The PDK used here is IHP SG13G2 with a modified .lib file: the timing, capacitance and power values were changed, while the .lef, .gds and wire RC files are unchanged. All results below are for the modified .lib, and differ from what the original PDK gives.

**src/rtl/midi_pkg.sv**
```systemverilog
// rtl/midi_pkg.sv - MIDI status nibbles, CC numbers, FSM encoding and stamp width shared by the voice allocator
package midi_pkg;

  localparam logic [3:0] ST_NOTE_OFF      = 4'h8;
  localparam logic [3:0] ST_NOTE_ON       = 4'h9;
  localparam logic [3:0] ST_CTRL          = 4'hB;
  localparam logic [6:0] CC_ALL_NOTES_OFF = 7'h7B;

  localparam int STAMP_W = 8;

  typedef enum logic [1:0] {
    IDLE   = 2'd0,
    DECODE = 2'd1,
    SCAN   = 2'd2,
    COMMIT = 2'd3
  } state_t;

  typedef enum logic [1:0] {
    OP_NOTE_ON  = 2'd0,
    OP_NOTE_OFF = 2'd1,
    OP_ALL_OFF  = 2'd2
  } op_t;

endpackage

```
**src/rtl/voice_age_cmp.sv**
```systemverilog
// rtl/voice_age_cmp.sv - Flags when stamp_b is strictly older than stamp_a relative to the allocation counter
module voice_age_cmp
  import midi_pkg::*;
(
  input  logic [STAMP_W-1:0] stamp_a,
  input  logic [STAMP_W-1:0] stamp_b,
  input  logic [STAMP_W-1:0] counter,
  output logic               b_older
);

  logic [STAMP_W-1:0] age_a;
  logic [STAMP_W-1:0] age_b;

  // Modular subtraction keeps ages correct across counter wrap.
  always_comb begin
    age_a   = counter - stamp_a;
    age_b   = counter - stamp_b;
    b_older = (age_b > age_a);
  end

endmodule

```
**src/rtl/voice_allocator.sv**
```systemverilog
// rtl/voice_allocator.sv - Polyphonic MIDI voice allocator; define VOICE_STEAL_EN to steal the oldest voice when full
module voice_allocator
  import midi_pkg::*;
#(
  parameter int         NUM_VOICES   = 4,
  parameter logic [3:0] MIDI_CHANNEL = 4'd0
) (
  input  logic                    clock,
  input  logic                    clr,
  input  logic                    msg_valid,
  input  logic [23:0]             msg_bytes,
  output logic                    msg_ready,
  output logic [NUM_VOICES-1:0]   voice_active,
  output logic [7*NUM_VOICES-1:0] voice_note,
  output logic [7*NUM_VOICES-1:0] voice_vel,
  output logic [NUM_VOICES-1:0]   voice_trig,
  output logic                    drop_pulse
);

  localparam int IDX_W = (NUM_VOICES > 1) ? $clog2(NUM_VOICES) : 1;
  localparam logic [IDX_W-1:0] LAST_IDX = IDX_W'(NUM_VOICES - 1);

  state_t state_q, state_d;
  op_t    op_q, op_d;
  logic [7:0] status_q, status_d;
  logic [6:0] d1_q, d1_d;
  logic [6:0] d2_q, d2_d;
  logic       ready_q, ready_d;

  logic [IDX_W-1:0] scan_idx_q, scan_idx_d;
  logic             match_hit_q, match_hit_d;
  logic [IDX_W-1:0] match_idx_q, match_idx_d;
  logic             free_hit_q, free_hit_d;
  logic [IDX_W-1:0] free_idx_q, free_idx_d;
  logic [IDX_W-1:0] old_idx_q, old_idx_d;

  logic [STAMP_W-1:0]    counter_q, counter_d;
  logic [NUM_VOICES-1:0] active_q, active_d;
  logic [6:0]            note_q  [NUM_VOICES];
  logic [6:0]            note_d  [NUM_VOICES];
  logic [6:0]            vel_q   [NUM_VOICES];
  logic [6:0]            vel_d   [NUM_VOICES];
  logic [STAMP_W-1:0]    stamp_q [NUM_VOICES];
  logic [STAMP_W-1:0]    stamp_d [NUM_VOICES];
  logic [NUM_VOICES-1:0] trig_q, trig_d;
  logic                  drop_q, drop_d;

  logic             scan_older;
  logic             alloc;
  logic [IDX_W-1:0] tgt;

  // Data-byte MSBs are meaningless in MIDI and deliberately discarded.
  logic unused_data_msb;
  assign unused_data_msb = msg_bytes[15] ^ msg_bytes[7];

  voice_age_cmp u_age_cmp (
    .stamp_a (stamp_q[old_idx_q]),
    .stamp_b (stamp_q[scan_idx_q]),
    .counter (counter_q),
    .b_older (scan_older)
  );

  always_comb begin
    state_d     = state_q;
    op_d        = op_q;
    status_d    = status_q;
    d1_d        = d1_q;
    d2_d        = d2_q;
    ready_d     = ready_q;
    scan_idx_d  = scan_idx_q;
    match_hit_d = match_hit_q;
    match_idx_d = match_idx_q;
    free_hit_d  = free_hit_q;
    free_idx_d  = free_idx_q;
    old_idx_d   = old_idx_q;
    counter_d   = counter_q;
    active_d    = active_q;
    note_d      = note_q;
    vel_d       = vel_q;
    stamp_d     = stamp_q;
    trig_d      = '0;
    drop_d      = 1'b0;
    alloc       = 1'b0;
    tgt         = '0;

    case (state_q)
      IDLE: begin
        if (msg_valid && ready_q) begin
          status_d = msg_bytes[23:16];
          d1_d     = msg_bytes[14:8];
          d2_d     = msg_bytes[6:0];
          ready_d  = 1'b0;
          state_d  = DECODE;
        end
      end

      DECODE: begin
        scan_idx_d  = '0;
        match_hit_d = 1'b0;
        free_hit_d  = 1'b0;
        old_idx_d   = '0;
        state_d     = IDLE;
        ready_d     = 1'b1;
        if (status_q[3:0] == MIDI_CHANNEL) begin
          if (status_q[7:4] == ST_NOTE_ON && d2_q != 7'd0) begin
            op_d    = OP_NOTE_ON;
            state_d = SCAN;
            ready_d = 1'b0;
          end else if (status_q[7:4] == ST_NOTE_ON || status_q[7:4] == ST_NOTE_OFF) begin
            op_d    = OP_NOTE_OFF;
            state_d = SCAN;
            ready_d = 1'b0;
          end else if (status_q[7:4] == ST_CTRL && d1_q == CC_ALL_NOTES_OFF) begin
            op_d    = OP_ALL_OFF;
            state_d = COMMIT;
            ready_d = 1'b0;
          end
        end
      end

      SCAN: begin
        if (active_q[scan_idx_q] && note_q[scan_idx_q] == d1_q && !match_hit_q) begin
          match_hit_d = 1'b1;
          match_idx_d = scan_idx_q;
        end
        if (!active_q[scan_idx_q] && !free_hit_q) begin
          free_hit_d = 1'b1;
          free_idx_d = scan_idx_q;
        end
        // Strict compare keeps the lowest index on equal ages.
        if (scan_older) begin
          old_idx_d = scan_idx_q;
        end
        if (scan_idx_q == LAST_IDX) begin
          state_d = COMMIT;
        end else begin
          scan_idx_d = scan_idx_q + 1'b1;
        end
      end

      COMMIT: begin
        state_d = IDLE;
        ready_d = 1'b1;
        case (op_q)
          OP_ALL_OFF: active_d = '0;
          OP_NOTE_OFF: begin
            if (match_hit_q) begin
              active_d[match_idx_q] = 1'b0;
            end
          end
          default: begin
            if (match_hit_q) begin
              alloc = 1'b1;
              tgt   = match_idx_q;
            end else if (free_hit_q) begin
              alloc = 1'b1;
              tgt   = free_idx_q;
            end else begin
`ifdef VOICE_STEAL_EN
              alloc = 1'b1;
              tgt   = old_idx_q;
`else
              drop_d = 1'b1;
`endif
            end
          end
        endcase
        if (alloc) begin
          active_d[tgt] = 1'b1;
          note_d[tgt]   = d1_q;
          vel_d[tgt]    = d2_q;
          stamp_d[tgt]  = counter_q;
          counter_d     = counter_q + 1'b1;
          trig_d[tgt]   = 1'b1;
        end
      end

      default: begin
        state_d = IDLE;
        ready_d = 1'b1;
      end
    endcase
  end

  always_ff @(posedge clock) begin
    if (clr) begin
      state_q     <= IDLE;
      op_q        <= OP_NOTE_ON;
      status_q    <= '0;
      d1_q        <= '0;
      d2_q        <= '0;
      ready_q     <= 1'b1;
      scan_idx_q  <= '0;
      match_hit_q <= 1'b0;
      match_idx_q <= '0;
      free_hit_q  <= 1'b0;
      free_idx_q  <= '0;
      old_idx_q   <= '0;
      counter_q   <= '0;
      active_q    <= '0;
      trig_q      <= '0;
      drop_q      <= 1'b0;
      for (int v = 0; v < NUM_VOICES; v++) begin
        note_q[v]  <= '0;
        vel_q[v]   <= '0;
        stamp_q[v] <= '0;
      end
    end else begin
      state_q     <= state_d;
      op_q        <= op_d;
      status_q    <= status_d;
      d1_q        <= d1_d;
      d2_q        <= d2_d;
      ready_q     <= ready_d;
      scan_idx_q  <= scan_idx_d;
      match_hit_q <= match_hit_d;
      match_idx_q <= match_idx_d;
      free_hit_q  <= free_hit_d;
      free_idx_q  <= free_idx_d;
      old_idx_q   <= old_idx_d;
      counter_q   <= counter_d;
      active_q    <= active_d;
      trig_q      <= trig_d;
      drop_q      <= drop_d;
      note_q      <= note_d;
      vel_q       <= vel_d;
      stamp_q     <= stamp_d;
    end
  end

  always_comb begin
    msg_ready    = ready_q;
    voice_active = active_q;
    voice_trig   = trig_q;
    drop_pulse   = drop_q;
    voice_note   = '0;
    voice_vel    = '0;
    for (int v = 0; v < NUM_VOICES; v++) begin
      voice_note[7*v +: 7] = note_q[v];
      voice_vel[7*v +: 7]  = vel_q[v];
    end
  end

endmodule

```
**config.mk**
```make
export PLATFORM = ihp-sg13g2
export DESIGN_NAME = voice_allocator
export DESIGN_NICKNAME = d
export VERILOG_FILES = /design/src/rtl/midi_pkg.sv /design/src/rtl/voice_age_cmp.sv /design/src/rtl/voice_allocator.sv
export SDC_FILE = /design/constraint.sdc
export NUM_CORES = 1
export LEC_CHECK = 0
export BUFFER_PORTS_ARGS = -buffer_cell sg13g2_buf_2
export CAP_MARGIN = 25
export CORE_MARGIN = 20
export CORE_UTILIZATION = 60
export CTS_BUF_LIST = sg13g2_buf_16
export DETAILED_ROUTE_END_ITERATION = 12
export LIB_FILES = /design/modified/sg13g2_stdcell_typ_1p20V_25C.lib
export PLACE_DENSITY = 0.95
export SETUP_SLACK_MARGIN = 0.3
export SLEW_MARGIN = 25
export SYNTH_ARGS = -nofsm -noshare
export SYNTH_HDL_FRONTEND = slang
export SYNTH_SLANG_ARGS = --single-unit
```
**constraint.sdc**
```tcl
create_clock -name clock -period 2.1 [get_ports clock]
set_input_delay 0.21 -clock clock [delete_from_list [all_inputs] [get_ports clock]]
set_output_delay 0.21 -clock clock [all_outputs]
set_load 0.05 [all_outputs]
```
**ihp-sg13g2_excerpts/config.mk**
```make
# Some lines of ihp-sg13g2/config.mk
# A value set with ?= is a default, which the design's own settings replace.
export DONT_USE_CELLS += \
sg13g2_lgcp_1 \
sg13g2_sighold \
sg13g2_slgcp_1 \
sg13g2_dfrbp_2
export MIN_ROUTING_LAYER    ?= Metal2
export MAX_ROUTING_LAYER    ?= Metal5
```
**ihp-sg13g2_excerpts/tech.lef**
```lef
# Some lines of ihp-sg13g2/lef/sg13g2_tech.lef
LAYER Metal2
  TYPE ROUTING ;
  DIRECTION VERTICAL ;
  PITCH 0.48 ;
  WIDTH 0.20 ;
END Metal2
LAYER Metal3
  TYPE ROUTING ;
  DIRECTION HORIZONTAL ;
  PITCH 0.42 ;
  WIDTH 0.20 ;
END Metal3
LAYER Metal4
  TYPE ROUTING ;
  DIRECTION VERTICAL ;
  PITCH 0.48 ;
  WIDTH 0.20 ;
END Metal4
LAYER Metal5
  TYPE ROUTING ;
  DIRECTION HORIZONTAL ;
  PITCH 0.42 ;
  WIDTH 0.20 ;
END Metal5
# Some lines of ihp-sg13g2/lef/sg13g2_stdcell.lef
SITE CoreSite
  CLASS CORE ;
  SIZE 0.48 BY 3.78 ;
END CoreSite
```
**ihp-sg13g2_excerpts/setRC.tcl**
```tcl
# Some lines of ihp-sg13g2/setRC.tcl
# Resistance in kohm and capacitance in pF, per um of wire. Final timing uses extracted values instead.
set_layer_rc -layer Metal2 -resistance 2.53519E-03 -capacitance 1.69121E-04
set_layer_rc -layer Metal3 -resistance 1.54329E-03 -capacitance 1.82832E-04
set_layer_rc -layer Metal4 -resistance 6.31424E-04 -capacitance 1.66454E-04
set_layer_rc -layer Metal5 -resistance 6.84051E-04 -capacitance 8.57431E-05
set_wire_rc -signal -resistance 2.07259E-03 -capacitance 1.73072E-04
set_wire_rc -clock -resistance 2.48603E-03 -capacitance 1.44812E-04
```
**ihp-sg13g2_excerpts/modified/cells.lib**
```liberty
/* modified .lib: these are not the original PDK's values */
/* An excerpt, not the whole library; the values are the modified ones that the flow read. It holds,
   for a selection of cell families, the type with the most instances after synthesis. It also
   covers part of the worst setup path after synthesis. Delay tables are given for some arcs of that
   path, cut to the rows and columns near its slews and loads. Where several tables fit an arc's
   edges, the slowest sets its delay; tables that set no delay on this path are left out. The other
   tables are samples, cut to their first index points. Other cells, attributes and tables are
   omitted. */
/* /design/modified/sg13g2_stdcell_typ_1p20V_25C.lib (modified) */
library (sg13g2_stdcell_typ_1p20V_25C) {
  delay_model : table_lookup;
  capacitive_load_unit (1,pf);
  leakage_power_unit : "1pW";
  time_unit : "1ns";
  voltage_unit : "1V";
  nom_voltage : 1.2;
  power_lut_template (POWER_7x7ds1) {
    variable_1 : input_transition_time;
    variable_2 : total_output_net_capacitance;
  }
  lu_table_template (TIMING_DELAY_7x7ds1) {
    variable_1 : input_net_transition;
    variable_2 : total_output_net_capacitance;
  }
  power_lut_template (passive_POWER_7x1ds1) {
    variable_1 : input_transition_time;
  }
  cell (sg13g2_a21oi_1) {
    area : 9.072;
    cell_leakage_power : 105.319;
    pin (Y) {
      direction : "output";
      function : "!((A1*A2)+B1)";
      timing () {
        related_pin : "A1";
        timing_sense : negative_unate;
        timing_type : combinational;
        cell_rise (TIMING_DELAY_7x7ds1) {
          index_1 ("0.0186, 0.0966");
          index_2 ("0.001, 0.0234");
          values ( \
            "0.0398737, 0.151898", \
            "0.0617506, 0.179488" \
          );
        }
      }
      internal_power () {
        related_pin : "B1";
        rise_power (POWER_7x7ds1) {
          index_1 ("0.0186, 0.0966, 0.174");
          index_2 ("0.001, 0.0234, 0.039");
          values ( \
            "0.0029985, 0.00359676, 0.00354158", \
            "0.00291902, 0.00326401, 0.00332823", \
            "0.00312493, 0.00316166, 0.00324122" \
          );
        }
      }
    }
    pin (A1) {
      direction : "input";
      capacitance : 0.00364684;
      rise_capacitance : 0.00361296;
      fall_capacitance : 0.00368072;
    }
    pin (A2) {
      direction : "input";
      capacitance : 0.00368988;
      rise_capacitance : 0.00374594;
      fall_capacitance : 0.00363382;
    }
    pin (B1) {
      direction : "input";
      capacitance : 0.00348273;
      rise_capacitance : 0.00356805;
      fall_capacitance : 0.00339743;
    }
  }
  cell (sg13g2_and2_1) {
    area : 9.072;
    cell_leakage_power : 162.38;
    pin (X) {
      direction : "output";
      function : "(A*B)";
      timing () {
        related_pin : "A";
        timing_sense : positive_unate;
        timing_type : combinational;
        cell_rise (TIMING_DELAY_7x7ds1) {
          index_1 ("0.0186, 0.0966, 0.174");
          index_2 ("0.001, 0.0234");
          values ( \
            "0.0550269, 0.112118", \
            "0.0817444, 0.139643", \
            "0.0992771, 0.157862" \
          );
        }
      }
    }
    pin (A) {
      direction : "input";
      capacitance : 0.00310192;
      rise_capacitance : 0.00310413;
      fall_capacitance : 0.0030997;
    }
    pin (B) {
      direction : "input";
      capacitance : 0.00309407;
      rise_capacitance : 0.00315919;
      fall_capacitance : 0.00302894;
    }
  }
  cell (sg13g2_buf_1) {
    area : 7.2576;
    cell_leakage_power : 76.1187;
    pin (X) {
      direction : "output";
      function : "A";
      timing () {
        related_pin : "A";
        timing_sense : positive_unate;
        timing_type : combinational;
        cell_rise (TIMING_DELAY_7x7ds1) {
          index_1 ("0.0186, 0.0966");
          index_2 ("0.001, 0.0234");
          values ( \
            "0.0447308, 0.103784", \
            "0.0746769, 0.134305" \
          );
        }
      }
    }
    pin (A) {
      direction : "input";
      capacitance : 0.00255763;
      rise_capacitance : 0.00259078;
      fall_capacitance : 0.00252448;
    }
  }
  cell (sg13g2_dfrbpq_1) {
    area : 48.9888;
    cell_leakage_power : 469.675;
    pin (Q) {
      direction : "output";
      function : "IQ";
      timing () {
        related_pin : "CLK";
        timing_sense : non_unate;
        timing_type : rising_edge;
        cell_rise (TIMING_DELAY_7x7ds1) {
          index_1 ("0.0186, 0.0966");
          index_2 ("0.0234, 0.039, 0.0648");
          values ( \
            "0.221556, 0.264872, 0.336742", \
            "0.259702, 0.303134, 0.374646" \
          );
        }
      }
    }
    pin (CLK) {
      direction : "input";
      capacitance : 0.00301895;
      rise_capacitance : 0.00323659;
      fall_capacitance : 0.00276504;
      internal_power () {
        rise_power (passive_POWER_7x1ds1) {
          index_1 ("0.0186, 0.0966, 0.174");
          values ( \
            "0.0134771, 0.0130058, 0.013038" \
          );
        }
      }
    }
    pin (D) {
      direction : "input";
      capacitance : 0.00154739;
      rise_capacitance : 0.00153639;
      fall_capacitance : 0.00155839;
    }
    pin (RESET_B) {
      direction : "input";
      capacitance : 0.00554446;
      rise_capacitance : 0.00555528;
      fall_capacitance : 0.00553543;
    }
    ff (IQ,IQN) {
      clear : "RESET_B'";
      clocked_on : "CLK";
      next_state : "D";
    }
  }
  cell (sg13g2_inv_1) {
    area : 5.4432;
    cell_leakage_power : 59.853;
    pin (Y) {
      direction : "output";
      function : "!(A)";
      timing () {
        related_pin : "A";
        timing_sense : negative_unate;
        timing_type : combinational;
        cell_rise (TIMING_DELAY_7x7ds1) {
          index_1 ("0.0186, 0.0966, 0.174");
          index_2 ("0.001, 0.0234, 0.039");
          values ( \
            "0.024472, 0.101027, 0.152483", \
            "0.0474017, 0.151581, 0.205087", \
            "0.0588566, 0.191626, 0.251372" \
          );
        }
      }
    }
    pin (A) {
      direction : "input";
      capacitance : 0.00301082;
      rise_capacitance : 0.00306516;
      fall_capacitance : 0.0029565;
    }
  }
  cell (sg13g2_mux2_1) {
    area : 18.144;
    cell_leakage_power : 236.485;
    pin (X) {
      direction : "output";
      function : "(!S*A0)+(S*A1)";
      timing () {
        related_pin : "S";
        timing_sense : negative_unate;
        timing_type : combinational;
        when : "(A0 * !A1)";
        cell_rise (TIMING_DELAY_7x7ds1) {
          index_1 ("0.0186, 0.0966");
          index_2 ("0.001, 0.0234");
          values ( \
            "0.0993833, 0.158931", \
            "0.128022, 0.18766" \
          );
        }
      }
    }
    pin (A0) {
      direction : "input";
      capacitance : 0.0025303;
      rise_capacitance : 0.00256894;
      fall_capacitance : 0.00249165;
    }
    pin (A1) {
      direction : "input";
      capacitance : 0.002625;
      rise_capacitance : 0.00266348;
      fall_capacitance : 0.00258651;
    }
    pin (S) {
      direction : "input";
      capacitance : 0.00459578;
      rise_capacitance : 0.0046379;
      fall_capacitance : 0.00455367;
    }
  }
  cell (sg13g2_nand2_1) {
    area : 7.2576;
    cell_leakage_power : 61.7467;
    pin (Y) {
      direction : "output";
      function : "!(A*B)";
      internal_power () {
        related_pin : "B";
        rise_power (POWER_7x7ds1) {
          index_1 ("0.0186, 0.0966, 0.174");
          index_2 ("0.001, 0.0234");
          values ( \
            "0.00235932, 0.00253777", \
            "0.00217481, 0.00237313", \
            "0.00231552, 0.00229854" \
          );
        }
      }
    }
    pin (A) {
      direction : "input";
      capacitance : 0.00331882;
      rise_capacitance : 0.00336679;
      fall_capacitance : 0.00327085;
    }
    pin (B) {
      direction : "input";
      capacitance : 0.00342484;
      rise_capacitance : 0.00356043;
      fall_capacitance : 0.00328923;
    }
  }
  cell (sg13g2_nand4_1) {
    area : 10.8864;
    pin (Y) {
      direction : "output";
      function : "!(A*B*C*D)";
      timing () {
        related_pin : "D";
        timing_sense : negative_unate;
        timing_type : combinational;
        cell_fall (TIMING_DELAY_7x7ds1) {
          index_1 ("0.0186, 0.0966, 0.174");
          index_2 ("0.001, 0.0234, 0.039");
          values ( \
            "0.0812972, 0.255672, 0.37577", \
            "0.106618, 0.284185, 0.404637", \
            "0.12397, 0.307167, 0.428146" \
          );
        }
      }
    }
    pin (A) {
      direction : "input";
      capacitance : 0.00330168;
      rise_capacitance : 0.00333784;
      fall_capacitance : 0.00326552;
    }
    pin (B) {
      direction : "input";
      capacitance : 0.00346189;
      rise_capacitance : 0.00357303;
      fall_capacitance : 0.00335074;
    }
    pin (C) {
      direction : "input";
      capacitance : 0.00348343;
      rise_capacitance : 0.00360918;
      fall_capacitance : 0.00335768;
    }
    pin (D) {
      direction : "input";
      capacitance : 0.00344924;
      rise_capacitance : 0.00358946;
      fall_capacitance : 0.00330903;
    }
  }
  cell (sg13g2_nor2b_1) {
    area : 9.072;
    cell_leakage_power : 161.52;
    pin (Y) {
      direction : "output";
      function : "!(A+!B_N)";
      timing () {
        related_pin : "A";
        timing_sense : negative_unate;
        timing_type : combinational;
        cell_rise (TIMING_DELAY_7x7ds1) {
          index_1 ("0.0186, 0.0966, 0.174");
          index_2 ("0.001, 0.0234, 0.039");
          values ( \
            "0.0279044, 0.13279, 0.204022", \
            "0.0460207, 0.160654, 0.231978", \
            "0.0557869, 0.187074, 0.259522" \
          );
        }
      }
    }
    pin (A) {
      direction : "input";
      capacitance : 0.00374205;
      rise_capacitance : 0.00383665;
      fall_capacitance : 0.00364746;
    }
    pin (B_N) {
      direction : "input";
      capacitance : 0.00290039;
      rise_capacitance : 0.00293905;
      fall_capacitance : 0.00286175;
    }
  }
  cell (sg13g2_o21ai_1) {
    area : 9.072;
    cell_leakage_power : 84.8488;
    pin (Y) {
      direction : "output";
      function : "!((A1+A2)*B1)";
      timing () {
        related_pin : "A1";
        timing_sense : negative_unate;
        timing_type : combinational;
        cell_rise (TIMING_DELAY_7x7ds1) {
          index_1 ("0.0186, 0.0966, 0.174");
          index_2 ("0.001, 0.0234, 0.039");
          values ( \
            "0.0494627, 0.165484, 0.244928", \
            "0.0705577, 0.189464, 0.269117", \
            "0.0842742, 0.209986, 0.289931" \
          );
        }
      }
    }
    pin (A1) {
      direction : "input";
      capacitance : 0.00377614;
      rise_capacitance : 0.00387988;
      fall_capacitance : 0.00367239;
    }
    pin (A2) {
      direction : "input";
      capacitance : 0.00374147;
      rise_capacitance : 0.00395084;
      fall_capacitance : 0.0035321;
    }
    pin (B1) {
      direction : "input";
      capacitance : 0.00359479;
      rise_capacitance : 0.00369557;
      fall_capacitance : 0.003494;
    }
  }
  cell (sg13g2_or4_1) {
    area : 14.5152;
    cell_leakage_power : 90.5996;
    pin (X) {
      direction : "output";
      function : "(A+B+C+D)";
      timing () {
        related_pin : "D";
        timing_sense : positive_unate;
        timing_type : combinational;
        cell_fall (TIMING_DELAY_7x7ds1) {
          index_1 ("0.0186, 0.0966");
          index_2 ("0.001, 0.0234, 0.039");
          values ( \
            "0.135088, 0.218341, 0.258562", \
            "0.159913, 0.243506, 0.283361" \
          );
        }
      }
    }
    pin (A) {
      direction : "input";
      capacitance : 0.00248434;
      rise_capacitance : 0.00249698;
      fall_capacitance : 0.00247169;
    }
    pin (B) {
      direction : "input";
      capacitance : 0.00239726;
      rise_capacitance : 0.00243096;
      fall_capacitance : 0.00236358;
    }
    pin (C) {
      direction : "input";
      capacitance : 0.00236581;
      rise_capacitance : 0.00241476;
      fall_capacitance : 0.00231688;
    }
    pin (D) {
      direction : "input";
      capacitance : 0.002287;
      rise_capacitance : 0.00238711;
      fall_capacitance : 0.00218689;
    }
  }
  cell (sg13g2_tiehi) {
    area : 7.2576;
    cell_leakage_power : 40.6463;
    pin (L_HI) {
      direction : "output";
      function : "1";
    }
  }
  cell (sg13g2_xnor2_1) {
    area : 14.5152;
    cell_leakage_power : 218.139;
    pin (Y) {
      direction : "output";
      function : "!(A^B)";
      timing () {
        related_pin : "B";
        timing_sense : positive_unate;
        timing_type : combinational;
        when : "A";
        cell_rise (TIMING_DELAY_7x7ds1) {
          index_1 ("0.0186, 0.0966");
          index_2 ("0.001, 0.0234");
          values ( \
            "0.0912163, 0.180761", \
            "0.134444, 0.226007" \
          );
        }
      }
    }
    pin (A) {
      direction : "input";
      capacitance : 0.0053407;
      rise_capacitance : 0.00537223;
      fall_capacitance : 0.00530917;
    }
    pin (B) {
      direction : "input";
      capacitance : 0.00483389;
      rise_capacitance : 0.00485413;
      fall_capacitance : 0.00481366;
    }
  }
}
```
Results with the modified .lib:
; Word level (Yosys, flattened, before mapping)
; Index checks and enable logic that the tools add are counted.
[word_totals]
regBits = 100
input_bits = 27
output_inout_bits = 66
wordCells = 134
[op_classes]
n_addsub = 1
magnitude_cmp = 8
eq_ne = 16
muxes = 48
n_bitwise = 7
reduce_logical = 32
[ops]
columns = operator, count
row1 = $bwmux 28, 2
row2 = $mux 2, 14
row3 = $mux 7, 3
row4 = $reduce_and 2->1, 9
row5 = $mux 1, 15
row6 = $bmux 7 s2, 1
row7 = $demux 7 s2, 1
row8 = $eq 4x4->1 const B, 3
row9 = $mux 4, 3
row10 = $ne 2x2->1 const B, 5
row11 = $logic_and 1x1->1, 9
row12 = $lt 2x3->1 const B, 3
row13 = $eq 2x2->1 const B, 4
row14 = $pmux 2 s4, 1
row15 = $pmux 4 s2, 1
row16 = $eq 7x7->1, 1
row17 = $eq 7x7->1 const B, 1
row18 = $reduce_bool 7->1, 1
row19 = $ge 3x3->1 const B, 2
row20 = $not 2->3, 2
row21 = $reduce_bool 3->1, 2
row22 = $reduce_or 5->1, 1
row23 = $and 4x4->4, 1
row24 = $demux 1 s2, 2
row25 = other kinds (19), 25

; Depth between registers and ports, before layout
[depth]
word_depth = 11
mapped_depth = 9
mapped_depth_nobuf = 5

; Least setup slack after synthesis
; OpenSTA, ideal clock, no wires.
[synth_timing]
kind = register to register
from = reg note_q (netlist bit voice_note[21])
to = reg match_idx_q[0]
setup_time_ps = 117
arrival_ps = 1046
required_time_ps = 1983
slack_ps = 937
path_stages_with_launch = 6
path_buffers = 0
period_less_slack_ps = 1163
path_cell_list = dfrbpq_1 mux4_1 xnor2_1 nand4_1 or4_1 mux2_1
[synth_between]
elab_chain_len = 7
[synth_lines]
columns = item, line_no
row1 = "start, declared", voice_allocator.sv:39  ; logic [6:0] note_q [NUM_VOICES];
row2 = "start signal, assigned", voice_allocator.sv:225  ; note_q <= note_d;
row3 = $bmux 7 s2, voice_allocator.sv:122  ; if (active_q[scan_idx_q] && note_q[scan_idx_q] == d1_q && !match_hit_q) begin
row4 = $mux 7 (not written as such) (2 in series), voice_allocator.sv:122
row5 = $eq 7x7->1, voice_allocator.sv:122
row6 = $logic_and 1x1->1 (2 in series), voice_allocator.sv:122
row7 = $reduce_and 2->1 (no source line), --
row8 = "end signal, assigned", voice_allocator.sv:217  ; match_idx_q <= match_idx_d;
row9 = "end, declared", voice_allocator.sv:32  ; logic [IDX_W-1:0] match_idx_q, match_idx_d;
; Every way passes these cells. The select of a mux whose other input is x is not followed.
; A chain may end at the register's enable or synchronous reset.

; Final worst setup path
[layout_timing]
from = reg match_hit_q
to = reg note_q (netlist bit voice_note[25])
[layout_between]
elab_chain_len = 9
word_cells_on_any_way = 14
cone_classes = order compare (2) / mux (9) / bitwise (1) / reduce/logical (2)
[layout_lines]
columns = item, line_no
row1 = "start, declared", voice_allocator.sv:31  ; logic match_hit_q, match_hit_d;
row2 = "start signal, assigned", voice_allocator.sv:216  ; match_hit_q <= match_hit_d;
row3 = $mux 2, voice_allocator.sv:152  ; if (match_hit_q) begin
row4 = $mux 2, voice_allocator.sv:144  ; case (op_q)
row5 = $mux 2, voice_allocator.sv:86  ; case (state_q)
row6 = $not 2->3, --
row7 = $ge 3x3->1 / $lt 3x1->1 (equally long branches), --
row8 = $logic_and 1x1->1, --
row9 = $mux 7 (not written as such), voice_allocator.sv:170  ; note_d[tgt] = d1_q;
row10 = $demux 7 s2, voice_allocator.sv:170
row11 = $bwmux 28, voice_allocator.sv:170
; Parallel ways exist; a longest one is shown, timed or not. The select of a mux whose other input is x is not followed.

; Cells and area after synthesis, for the excerpt's cell types
[synth_cells_by_type]
columns = cell, count, total_area_um2
row1 = dfrbpq_1, 100, 4898.9
row2 = nand2_1, 93, 675.0
row3 = a21oi_1, 74, 671.3
row4 = buf_1, 27, 196.0
row5 = nor2b_1, 26, 235.9
row6 = mux2_1, 25, 453.6
row7 = o21ai_1, 20, 181.4
row8 = xnor2_1, 7, 101.6
row9 = inv_1, 6, 32.7
row10 = nand4_1, 3, 32.7
row11 = and2_1, 2, 18.1
row12 = or4_1, 1, 14.5
row13 = tiehi, 1, 7.3
row14 = types not in the excerpt (20), 99, 1330.0
row15 = all cells, 484, 8848.8

; Slew, load and delay along the worst setup path after synthesis
; OpenSTA, ideal clock, no wires.
[synth_path_start]
kind = register to register
launch_clock_arrival_ns = 0.0000
[synth_path_arcs]
columns = cell, arc, edges, in_slew_ns, output_load_pF, arc_delay_ns, t_out_ns
row1 = dfrbpq_1, CLK to Q, rise to rise, 0.0000, 0.0560, 0.3031, 0.3031
row2 = mux4_1, A3 to X, rise to rise, 0.2337, 0.0048, 0.2016, 0.5047
row3 = xnor2_1, B to Y, rise to rise, 0.0383, 0.0036, 0.1125, 0.6172
row4 = nand4_1, D to Y, rise to fall, 0.0889, 0.0022, 0.1135, 0.7307
row5 = or4_1, D to X, fall to fall, 0.0715, 0.0128, 0.1959, 0.9266
row6 = mux2_1, S to X, fall to rise, 0.0704, 0.0015, 0.1198, 1.0464
[synth_capture]
arrival_ns = 1.0464
required_time_ns = 1.9832
slack_ns = 0.9368

Results with the modified .lib:
==> impl_metrics.yaml <==
run_status:
  outcome: "finished, violations left"
  failing_checks: "max-fanout violations"
run:
  drv_cap: 0
sta:
  fmaxAchievable_ghz: 0.6194
  final_worst_path_cycle_share_pct: 76.88
  timing_max_transition_violations_final: 0
  period_minus_slack_ns: 1.614
  timing.clock.skew_ns: 0.007788
  totalNegativeSetupSlack_ns: 0
  final_hold_viol_count: 0
  fanout_violations: 1
  slew_headroom_pct: 86.48
  grt_setup_unrepaired: "no"
  report.final.setup_viol: 0
  worst_slew_pin_slew_ns: 0.3390
worst_setup_path:
  path_common_cell: "buf_1"
  timing.critical_path.slowest_cell_delay_ns: 0.28
  crit_path_cell_trace: "buf_1 > nand3b_1 > a221oi_1 > buf_1 > nand2_2 > buf_1 > nand2_1 > a21oi_1"
  worstSetupStartpointType: "flop"
  cp.required_ns: 2.18
  path_class: "flop to flop"
  cp.arrival_ns: 1.69
  worstSetupEndpointType: "flop"
  cp_max_fo: 8
  timing.critical_path.slowest_stage_cell: "a221oi_1"
finish:
  finish.utilization_pct: 77.68
  num-nets-final: 717
  share_of_post_route_cells_with_drive_strength_above_1_pct: 15.86
  layout-area-overhead-vs-synth_pct: 24.42
  antenna_cells: 0
  fillCellCount: 552
  final_cell_mix: "dfrbpq_1, tiehi, nand2_1"
detailed_routing:
  final_antenna_net_count: 0
  drc_errors: 0
  drt-vias-per-instance: 6.000
  drt-total-wl_um: 19510
  post_drt_wl_per_cell_um: 27.88
  detail_route.iter0.violations: 355
  drt-pass1-iter-count: 4
  vias: 4200
pwr:
  cellPowerDensity_nw_per_um2: 527.1
  ir_drop_mv: 8.091
  p_leak_nw: 210.6
clock_network:
  cts-htree-levels: 4
  max-clock-path-buffers: 2
  cts_repair_resize_count: 0
  postcts_setup_bufs: 0
  tritoncts: "built"
  tritoncts_num_sinks: 100
  clock_latency_ns: 0.20
  cts-buffers-inserted: 17
  clk_pin_slew_ns: 0.02
  hold_buffers: 0
  library_cell_used_as_clock_root_buffer: "buf_16"
global_route:
  number_of_global_route_vias_before_repair: 4109
  first_pass_grt_wire_length_um: 29740
  gr-total-overflow: 0
  gr-usage-all-layers_pct: 10.22
  grt_antenna_before_repair: 0
  grt_start_max_net_pins: 17
place:
  gp_routability_congestion: 0.5628
  dpl.hpwl_um: 14610
  io_port_bufs: 90
yosys:
  synth_mux_area_share_pct: 8.571
  synth_simple_gate_area_share_pct: 18.31
  synth_ff_type: "dfrbpq_1"
  post_synth_inst_count: 484
  register_bit_total_from_synthesis: 100
  post_synth_xor_area_fraction_pct: 1.312
  syn_avg_cell_area_um2: 18.28
  post_synthesis_cell_area_um2: 8849
  synth_compound_gate_area_share_pct: 10.09
  synth-warning-count: 1
  dominant_combinational_cell_family_by_area_after_synthesis: "simple AND/OR/NAND/NOR gates"
  netlist-cell-type-count: 33
  synth_seq_area_share_pct: 55.36
floorplanning:
  floorplan.initialDensity_pct: 62.43
  core-area_um2: 14170
  die-width_um: 161.4
  floorplan.die_area_um2: 26060
  die_extent_in_y_um: 161.4
  design.portCount: 93
  well_tap_count: 0
  row_count: 31
hold_path:
  worst_hold_path_type: "input port to flop"
==> cells by family (layout without fill, tap and decap cells) <==
| group | Yosys count | after routing |
|---|---|---|
| AOI/OAI and AO/OA | 97 | 97 |
| xor gates and xnor gates | 8 | 8 |
| buffers and inverters | 51 | 168 |
| DFF | 100 | 100 |
| muxes | 33 | 33 |
| other | 1 | 100 |
| and+or+nand+nor | 194 | 194 |
==> worst max-delay path: cells and delay by family, from the launching register on <==
family,cells,cell delay [ns]
DFF,1,0.20
and+or+nand+nor,3,0.41
buffers and inverters,3,0.53
AOI/OAI and AO/OA,2,0.36
==> path summary, 6_finish.rpt <==
kind	start	end	slack [ns]	depth (start not counted)
worst max register to register	match_hit_q	voice_note[25]	0.49	8
worst max-delay path	match_hit_q	voice_note[25]	0.49	8
worst min-delay path	clr	state_q[0]	0.16	2
worst min register to register	voice_vel[6]	voice_vel[6]	0.30	2
==> synthesized netlist by cell type, drive strengths merged (6+ instances only) <==
library cell    n  area share, %
nor3            8           0.82
nand3          16            1.6
a21oi          74            7.6
mux2           25            5.1
nor2           15            1.3
inv             6           0.37
dfrbpq        100             55
nand2b         16            1.7
nand2          94            7.8
o21ai          20            2.1
nor2b          27            2.8
xnor2           7            1.1
buf            45            5.9
mux4            8            3.4
==> metrics by stage <==
| stage | hold slack [ns] | total power, W | instance area (um^2) | std cells | setup slack, ns |
|---|---|---|---|---|---|
| 2_1_floorplan | 0.2756 | 0.003354 | 9567 | 583 | 0.9368 |
| 3_3_place_gp | 0.2797 | 0.003397 | 10170 | 671 | 0.6172 |
| 3_5_place_dp | 0.2864 | 0.003405 | 10170 | 671 | 0.5679 |
| 4_1_cts | 0.1438 | 0.005798 | 11010 | 700 | 0.5182 |
| 5_1_grt | 0.1484 | 0.005901 | 11010 | 700 | 0.3963 |
| 6_report | 0.1626 | 0.005803 | 11010 | 700 | 0.4855 |
==> sequential cells by signal, indices dropped and copies added, names as in the netlist, 2 cells and up <==
| signal | cells |
|---|---|
| voice_active | 4 |
| d2_q | 7 |
| state_q | 2 |
| voice_vel | 28 |
| voice_trig | 4 |
| free_idx_q | 2 |
| op_q | 2 |
| voice_note | 28 |
| status_q | 8 |
| match_idx_q | 2 |
| d1_q | 7 |
| scan_idx_q | 2 |
==> metal layers <==
layer	wire [um]	track usage, %	vias up
Metal4	1584	0.6288	0
Metal5	0	0	-
Metal3	7517	13.69	232
Metal2	10410	28.45	1925
Metal1	-	-	2043
==> power breakdown <==
part | internal, W | switching, W | total, W
Combinational | 0.0000650 | 0.000102 | 0.000167
Sequential | 0.00320 | 0.0000313 | 0.00323
Clock | 0.00179 | 0.000615 | 0.00241
Total | 0.00505 | 0.000748 | 0.00580
==> area by class of cell <==
class / count / area [um^2] / area share, %
Multi-Input combinational cell: 332 / 3387 / 30.77
Inverter: 6 / 32.66 / 0.2966
Clock buffer: 17 / 771.1 / 7.004
Timing Repair Buffer: 133 / 1129 / 10.25
Tie cell: 100 / 725.8 / 6.592
Sequential cell: 100 / 4899 / 44.50
Clock inverter: 12 / 65.32 / 0.5933
Power figures use the tool's default switching activity.
